### config.mk
export PLATFORM = ihp-sg13g2
export DESIGN_NAME = bec_ladder_ctrl
export DESIGN_NICKNAME = d
export VERILOG_FILES = /design/src/rtl/bec_pkg.sv /design/src/rtl/bec_wdt.sv /design/src/rtl/bec_ladder_ctrl.sv
export SDC_FILE = /design/constraint.sdc
export NUM_CORES = 1
export LEC_CHECK = 0
export BUFFER_PORTS_ARGS = -buffer_cell sg13g2_buf_2
export CAP_MARGIN = 25
export CORE_MARGIN = 22
export CORE_UTILIZATION = 50
export CTS_BUF_LIST = sg13g2_buf_8
export CTS_CLUSTER_DIAMETER = 40
export DETAILED_ROUTE_END_ITERATION = 10
export GPL_TIMING_DRIVEN = 0
export PLACE_DENSITY_LB_ADDON = 0.15
export REMOVE_ABC_BUFFERS = 1
export SKIP_LAST_GASP = 1
export SLEW_MARGIN = 15
export SYNTH_ARGS = -nofsm -noshare
export SYNTH_HDL_FRONTEND = slang
export SYNTH_SLANG_ARGS = --single-unit
### constraint.sdc
create_clock -name clk -period 1.3 [get_ports clk]
set_input_delay 0.13 -clock clk [delete_from_list [all_inputs] [get_ports clk]]
set_output_delay 0.13 -clock clk [all_outputs]
set_load 0.01 [all_outputs]
### src/rtl/bec_pkg.sv
`default_nettype none
// ============================================================================
// Module      : bec_pkg
// Description : Shared definitions for the binary-Edwards-curve ladder
//               sequencer: controller state encoding, default scalar width
//               and the LA status codes reported to the wrapper.
// Ports       : none (package)
// Revision    : 1.0 - initial release
// ============================================================================
package bec_pkg;

  // Default scalar width for GF(2^163) operation.
  localparam int KEY_W_DEF = 163;

  // Controller states, 3-bit encoding.
  typedef enum logic [2:0] {
    ST_IDLE  = 3'd0,
    ST_ISSUE = 3'd1,
    ST_WAIT  = 3'd2,
    ST_FINAL = 3'd3,
    ST_DONE  = 3'd4,
    ST_ERR   = 3'd5
  } bec_state_t;

  // Status codes reported to the LA wrapper.
  localparam logic [5:0] LA_STAT_BUSY = 6'b100111;  // ISSUE / WAIT
  localparam logic [5:0] LA_STAT_DONE = 6'b011110;  // DONE

endpackage : bec_pkg
`default_nettype wire

### src/rtl/bec_wdt.sv
`default_nettype none
// ============================================================================
// Module      : bec_wdt
// Description : Watchdog that counts enabled cycles from 0 and flags expiry
//               once the count reaches TIMEOUT-1. The count saturates there
//               until cleared. Shared with the operand-load path.
// Ports       : clk, rst     - clock, synchronous active-high reset
//               clr          - restart count at 0 (priority over en)
//               en           - count this cycle
//               expired      - count has reached TIMEOUT-1 while enabled
// Revision    : 1.0 - initial release
// ============================================================================
module bec_wdt #(
  parameter int TIMEOUT = 1024
) (
  input  logic clk,
  input  logic rst,
  input  logic clr,
  input  logic en,
  output logic expired
);

  localparam int              CW     = $clog2(TIMEOUT);
  localparam logic [CW-1:0]   C_LAST = CW'(TIMEOUT - 1);

  logic [CW-1:0] r_cnt;

  always_ff @(posedge clk) begin
    if (rst || clr) begin
      r_cnt <= '0;
    end else if (en && (r_cnt != C_LAST)) begin
      r_cnt <= r_cnt + CW'(1);
    end
  end

  assign expired = en && (r_cnt == C_LAST);

endmodule : bec_wdt
`default_nettype wire

### src/rtl/bec_ladder_ctrl.sv
`default_nettype none
// ============================================================================
// Module      : bec_ladder_ctrl
// Description : Montgomery-ladder sequencer for the BEC scalar multiplier.
//               Captures the scalar on start, walks it MSB-first issuing one
//               ladder step per bit, then requests the projective-to-affine
//               conversion. A watchdog bounds the waits for step_done and
//               fin_done; abort cancels from any state.
// Ports       : clk, rst                 - clock, sync active-high reset
//               start, abort, key_in     - command interface
//               step_req/ack/ki/first/last/done - ladder step handshake
//               fin_req, fin_done        - final conversion handshake
//               iter, busy, done, err    - status
// Revision    : 1.0 - initial release
// ============================================================================
module bec_ladder_ctrl
  import bec_pkg::*;
#(
  parameter int KEY_W   = KEY_W_DEF,
  parameter int CNT_W   = 8,
  parameter int TIMEOUT = 1024
) (
  input  logic             clk,
  input  logic             rst,
  input  logic             start,
  input  logic             abort,
  input  logic [KEY_W-1:0] key_in,
  output logic             step_req,
  input  logic             step_ack,
  output logic             step_ki,
  output logic             step_first,
  output logic             step_last,
  input  logic             step_done,
  output logic             fin_req,
  input  logic             fin_done,
  output logic [CNT_W-1:0] iter,
  output logic             busy,
  output logic             done,
  output logic             err
);

  localparam logic [CNT_W-1:0] C_ITER_LAST = CNT_W'(KEY_W - 1);

  bec_state_t       r_state;
  bec_state_t       w_state_nxt;
  logic [KEY_W-1:0] r_key_sr;
  logic [CNT_W-1:0] r_iter;
  logic             w_last_iter;
  logic             w_wdt_clr;
  logic             w_wdt_en;
  logic             w_wdt_expired;

  assign w_last_iter = (r_iter == C_ITER_LAST);
  assign step_ki     = r_key_sr[KEY_W-1];
  assign iter        = r_iter;

  // Watchdog only runs while waiting on the datapath; any state change
  // (including abort) restarts it so FINAL gets a fresh budget.
  assign w_wdt_en  = (r_state == ST_WAIT) || (r_state == ST_FINAL);
  assign w_wdt_clr = (w_state_nxt != r_state);

  bec_wdt #(
    .TIMEOUT (TIMEOUT)
  ) u_wdt (
    .clk     (clk),
    .rst     (rst),
    .clr     (w_wdt_clr),
    .en      (w_wdt_en),
    .expired (w_wdt_expired)
  );

  always_ff @(posedge clk) begin
    if (rst) begin
      r_state <= ST_IDLE;
    end else begin
      r_state <= w_state_nxt;
    end
  end

  always_comb begin
    w_state_nxt = r_state;
    step_req    = 1'b0;
    step_first  = 1'b0;
    step_last   = 1'b0;
    fin_req     = 1'b0;
    busy        = 1'b1;
    done        = 1'b0;
    err         = 1'b0;
    case (r_state)
      ST_IDLE: begin
        busy = 1'b0;
        if (start) w_state_nxt = ST_ISSUE;
      end
      ST_ISSUE: begin
        step_req   = 1'b1;
        step_first = (r_iter == '0);
        step_last  = w_last_iter;
        if (step_ack) w_state_nxt = ST_WAIT;
      end
      ST_WAIT: begin
        // A done arriving on the expiry cycle still counts as success.
        if (step_done) begin
          w_state_nxt = w_last_iter ? ST_FINAL : ST_ISSUE;
        end else if (w_wdt_expired) begin
          w_state_nxt = ST_ERR;
        end
      end
      ST_FINAL: begin
        fin_req = 1'b1;
        if (fin_done) begin
          w_state_nxt = ST_DONE;
        end else if (w_wdt_expired) begin
          w_state_nxt = ST_ERR;
        end
      end
      ST_DONE: begin
        done        = 1'b1;
        w_state_nxt = ST_IDLE;
      end
      ST_ERR: begin
        err         = 1'b1;
        w_state_nxt = ST_IDLE;
      end
      default: begin
        w_state_nxt = ST_IDLE;
      end
    endcase
    if (abort) w_state_nxt = ST_IDLE;
  end

  // Key shift register and iteration counter. The key shifts on the
  // accepting edge so step_ki already shows the next bit when ISSUE returns.
  always_ff @(posedge clk) begin
    if (rst || abort) begin
      r_key_sr <= '0;
      r_iter   <= '0;
    end else begin
      case (r_state)
        ST_IDLE: begin
          if (start) begin
            r_key_sr <= key_in;
            r_iter   <= '0;
          end
        end
        ST_ISSUE: begin
          if (step_ack) r_key_sr <= r_key_sr << 1;
        end
        ST_WAIT: begin
          if (step_done && !w_last_iter) r_iter <= r_iter + CNT_W'(1);
        end
        ST_DONE, ST_ERR: begin
          r_key_sr <= '0;
          r_iter   <= '0;
        end
        default: begin
        end
      endcase
    end
  end

endmodule : bec_ladder_ctrl
`default_nettype wire
Word-level counts from Yosys, hierarchy flattened --
Index checks and enable logic that the tools add are counted.
Storage, ports and cells: ROM bits 0, bits in registers 184, memories kept 0, bits of input ports 170, output and inout bits 16, word-level logic and storage cells 53, bits in latches 0, bits in writable memories 0
Operators by class: $mul 0, div/mod/pow operators 0, reductions and logical operators 14, shift-type cells 0, order comparisons 0, bitwise gates (word level) 0, add/subtract/negate cells 2, eq/ne operators 12, mux-type cells 21
Operators with widths (number):
- one-hot mux 163 bit (3 select lines) | 1
- 2-to-1 mux 163 bit | 2
- one-hot mux 8 bit (3 select lines) | 1
- 2-to-1 mux 3 bit | 6
- 2-to-1 mux 8 bit | 2
- one-hot mux 3 bit (4 select lines) | 1
- adder 10 x 1 -> 10 bit, second input constant | 1
- equality test 10 bit, second input constant | 1
- != test 10 bit, second input constant | 1
- adder 8 x 1 -> 8 bit, second input constant | 1
- equality test 8 bit, second input constant | 1
- logical NOT 8 bit | 1
- 2-to-1 mux 1 bit | 7
- equality test 3 x 2 -> 1 bit, second input constant | 2
- equality test 3 bit, second input constant | 2
- AND reduction 3 bit | 2
- nonzero test 3 bit | 2
- != test 2 bit, second input constant | 2
- equality test 3 x 1 -> 1 bit, second input constant | 1
- logical AND 1 bit | 3
- logical NOT 3 bit | 1
- logical OR 1 bit | 3
- != test 3 bit | 1
- 2-to-1 mux 2 bit | 1
- other kinds (3) | 3

Logic depth before layout (Yosys ltp) --
word-level depth 9, gate-level depth with buffers 9

Hierarchy --
A second synthesis with hierarchy kept.
Unflattened totals: cell total of the unflattened synthesis 925, area total of the unflattened synthesis 16618.1 um2
By module, submodules not included:
- bec_ladder_ctrl | area each 15672.8 um2, cells an instance 866, seq. area each 8524.1 um2, times used 1
- bec_wdt | area each 945.3 um2, cells an instance 59, seq. area each 489.9 um2, times used 1

Worst setup path before layout --
No wires, ideal clock.
path type register -> register, start register r_iter[0] (netlist: iter[0]), end register u_wdt.r_cnt[8], required time 1180 ps, period minus slack after synthesis 1322 ps, setup time 120 ps, setup slack -22 ps, stages on the path, launching flop included 8, arrival 1203 ps, cell sequence dfrbpq_1 -> buf_16 -> nor3_2 -> and4_1 -> buf_8 -> a221oi_1 -> nor4_2 -> and3_1
On the way: word-level cells in the longest chain between the ends 7
RTL lines:
- start, declared | RTL line bec_ladder_ctrl.sv:47 | logic [CNT_W-1:0] r_iter;
- start signal, assigned | RTL line bec_ladder_ctrl.sv:149 | if (step_done && !w_last_iter) r_iter <= r_iter + CNT_W'(1);
- equality test 8 bit | RTL line bec_ladder_ctrl.sv:53 | assign w_last_iter = (r_iter == C_ITER_LAST);
- 2-to-1 mux 2 bit | RTL line bec_ladder_ctrl.sv:103 | w_state_nxt = w_last_iter ? ST_FINAL : ST_ISSUE;
- 2-to-1 mux 3 bit | RTL line bec_ladder_ctrl.sv:102 | if (step_done) begin
- one-hot mux 3 bit (4 select lines) | RTL line bec_ladder_ctrl.sv:89 | case (r_state)
- 2-to-1 mux 3 bit | RTL line bec_ladder_ctrl.sv:128 | if (abort) w_state_nxt = ST_IDLE;
- != test 3 bit | RTL line bec_ladder_ctrl.sv:60 | assign w_wdt_clr = (w_state_nxt != r_state);
- logical OR 1 bit | RTL line bec_wdt.sv:29 | if (rst || clr) begin
- end signal, assigned | RTL line bec_wdt.sv:32 | r_cnt <= r_cnt + CW'(1);
- end, declared | RTL line bec_wdt.sv:26 | logic [CW-1:0] r_cnt;
No other way between the ends. A chain may end at the register's enable or synchronous reset.

Worst setup path after layout --
start register r_state[0], end register r_key_sr[117]
On the way: word-level cells in the longest chain between the ends 4
RTL lines:
- start, declared | RTL line bec_ladder_ctrl.sv:44 | bec_state_t r_state;
- start signal, assigned | RTL line bec_ladder_ctrl.sv:76 | r_state <= w_state_nxt;
- equality test 3 bit | RTL line bec_ladder_ctrl.sv:138 | case (r_state)
- OR reduction 2 bit | RTL line bec_ladder_ctrl.sv:138
- nonzero test 3 bit (no source line)
- AND reduction 3 bit (no source line)
- end signal, assigned | RTL line bec_ladder_ctrl.sv:141 | r_key_sr <= key_in;
- end signal, assigned | RTL line bec_ladder_ctrl.sv:146 | if (step_ack) r_key_sr <= r_key_sr << 1;
- end, declared | RTL line bec_ladder_ctrl.sv:46 | logic [KEY_W-1:0] r_key_sr;
Parallel ways exist; a longest one is shown, timed or not.

==> metrics.txt <==
fraction of layout cells with a size suffix above 1 0.2535; Clock Tree Buf Depth 3; Hold Path Class input pin to flip-flop; period utilisation layout 0.9952; CP endpoint kind flip-flop; Sum Neg Setup Slack 0 ns; TAP cells 0; CP Data Required Time around 1.5 ns; worst hold start step_ack; largest net degree at the start of global routing 17; starting density of the core 0.5037; Critical Path AT between 1 and 1.5 ns; Core Region ~34000 sq um; DR iter-0 viols approximately 680; worst skew pair latency 0.31 ns; placed cell areas between 20000 and 25000 sq um; total grt overflow 0; Max stage delay cell, worst path dfrbpq_2; Hold Vio Cnt, Final 0; Layout area overhead 36.23%; Layout fillers roughly 1700; Final GP Congestion between 0.5 and 0.6; critical-path maximum fanout 8; Critical Path, Cell by Cell buf_8 -> o21ai_1 -> buf_8 -> buf_16 -> buf_8 -> buf_8 -> buf_8 -> a22oi_1 -> nand2b_1 -> a21oi_2; Mapped Cells between 1000 and 1500; commonest non-fill, non-tap cell in the layout buf_2; unrepaired setup endpoints after global routing yes; worst hold slack ~0.091 ns; total of max-cap violations 0; clock buffer count from CTS a little under 50; worst-margin pin slew 0.3652 ns; flop-to-flop setup slack between 0.006 and 0.007 ns; CTS root buf buf_8; hold path cells 3; Setup violations, final 0; synthesized area roughly 17000 sq um; # diodes 0; Final Slew Violations 0; dpl cells 1506; vias in the first global route 9254; clk slew on worst S/H paths ~0.03 ns; CTS tree built; first-pass GRT wire length ~64000 um; initial antenna violation count 0; failing checks max-fanout violations; Antenna Nets Post-Route 0; Critical Path Max Stage Delay 0.20 ns; CTS Sinks 184; Period minus WS final ~1.3 ns; part of the Yosys area used for sequential elements 0.5203; commonest non-fill, non-tap cells in the layout 210 x buf_2, 184 x tiehi, 174 x nand2_1, 173 x dfrbpq_1, 171 x a21oi_1; critical path class flip-flop to flip-flop; CTS H-Tree Depth 5; Ports 186; crit-path most repeated cell buf_8; Critical R2R Capture r_key_sr[117]$_SDFFE_PP0P_; slew margin rel. 0.8544; Non-Filler Instances between 1500 and 2000; status finished, violations left; Vert. Die Dim ~230 um; number of library cell types mapped by synthesis 32; Die ar. 52980 sq um; wl on Metal2 approximately 24000 um; nets@finish ~1800; Clock Skew between 0.005 and 0.006 ns; WHS Endpoint r_state[1]$_SDFF_PP0_; 1st-pass router iterations 5; die width 230.2 um; fmax approximately 770 MHz; Vias/cell approximately 6; leakage power total approximately 850 nW; Design Area, Final 23610 sq um; post-detail-place hpwl 31390 um; FF+latch count, synth about 180; Metal4 routed wirelength ~1500 um; peak supply drop between 10000 and 15000 uV; WL Metal3 roughly 18000 um; Reg2Reg Launch Point r_state[0]$_SDFF_PP0_; CP Launch Type flip-flop; syn_area_per_cell between 15 and 20 sq um; GRT Total Usage 0.1040; final WL 42850 um; Pwr Total around 14 mW; via count between 9000 and 10000; WL/cell 26.95 um; IO buf count around 190; num rows 49; Reg2Reg Depth 10; YS warnings 1; Power Density between 500 and 600 nW/um^2; max-fanout violation count 1; DRC viols 0; max layer used Metal5
## cell families after synthesis
family | synth area share
other | 0.0004190
AO/OA/AOI/OAI | 0.2095
buffers and inverters | 0.05677
multiplexers | 0.004190
AND/OR/NAND/NOR | 0.2087
flip-flops | 0.5203
## worst max path at each step
stage | start | end | slack, ns | depth (start not counted)
floorplan | r_state[0]$_SDFF_PP0_ | r_key_sr[100]$_SDFFE_PP0P_ | -3.38 | 4
global route | r_state[0]$_SDFF_PP0_ | step_first | -0.06 | 7
global placement | r_state[0]$_SDFF_PP0_ | r_key_sr[132]$_SDFFE_PP0P_ | -6.45 | 4
detailed placement | r_state[1]$_SDFF_PP0_ | r_key_sr[124]$_SDFFE_PP0P_ | -0.73 | 11
finish | r_state[0]$_SDFF_PP0_ | r_key_sr[117]$_SDFFE_PP0P_ | 0.006 | 10
CTS | r_state[0]$_SDFF_PP0_ | r_key_sr[3]$_SDFFE_PP0P_ | -0.01 | 9
## power breakdown
part / internal, mW / switching, mW
Clock: 2.78 / 1.67
Sequential: 7.88 / 0.0562
Combinational: 0.759 / 0.709
Total: 11.4 / 2.44
## per-layer routing
layer,vias to the layer above,global-route usage
Metal1,4802,-
Metal2,4244,0.2734
Metal3,216,0.1540
Metal4,2,0.002192
Metal5,-,0
## final cells by class
cell class	instances	area, sq um	area share
flip-flops and latches	184	9034	0.3827
inverters	7	41.73	0.001768
clock buffers	49	1156	0.04896
clock inverters	8	43.55	0.001845
multi-input cells	792	7463	0.3161
repair buffers	366	4534	0.1921
tie cells	184	1335	0.05657
## worst max-delay path, delay by kind of cell (launching register included)
family                 cells  cell delay, ns
buffers and inverters      6            0.55
AO/OA/AOI/OAI              3            0.29
flip-flops                 1            0.20
AND/OR/NAND/NOR            1            0.12
## per-stage QoR
step / utilization / worst slack (ns)
final: 0.6861 / 0.006261
after global routing: 0.6861 / -0.06186
after CTS: 0.6565 / -0.01302
after detailed placement: 0.5961 / -0.7296
after global placement: 0.5636 / -6.451
after floorplan: - / -3.381
## timing repair
item | in CTS | in global routing
endpoints found under the hold margin | 1 | 0
hold buffers | 1 | 0
pin swaps | 7 | 29
resized for setup | 176 | 142
endpoints found under the setup margin | 187 | 176
setup buffers | 15 | 13
## cells in the mapped netlist
cell type  instances  area (sq um)
mux2_1             4         72.58
nand2b_1         167          1515
nand2_1          176          1277
or3_1              3         38.10
buf_1             69         500.8
nor3_1             9         81.65
and3_1             6         76.20
nor2b_1            3         27.22
and2_1            13         117.9
nor4_1             2         21.77
a22oi_1          164          1779
tiehi              1         7.258
nand3_1            7         63.50
a21oi_1          184          1669
nor4_2             2         43.55
a21o_1             3         38.10
or2_1              5         45.36
buf_4              3         43.55
nand3b_1           3         38.10
buf_2             34         308.4
and4_1             3         43.55
or4_1              2         29.03
dfrbpq_1         184          9014
nand4_1            7         76.20
a221oi_1           3         43.55
nor3_2             1         16.33
inv_1              7         38.10
o21ai_1           11         99.79
nor2_1            13         94.35
buf_8              2         47.17
nor2_2             1         10.89
buf_16             1         45.36
## registers in the layout, summed over array words and instances (netlist names)
signal	cells
iter	8
r_key_sr	163
r_state	3
u_wdt.r_cnt	10
No activity file was read; power rests on OpenSTA's default activity.
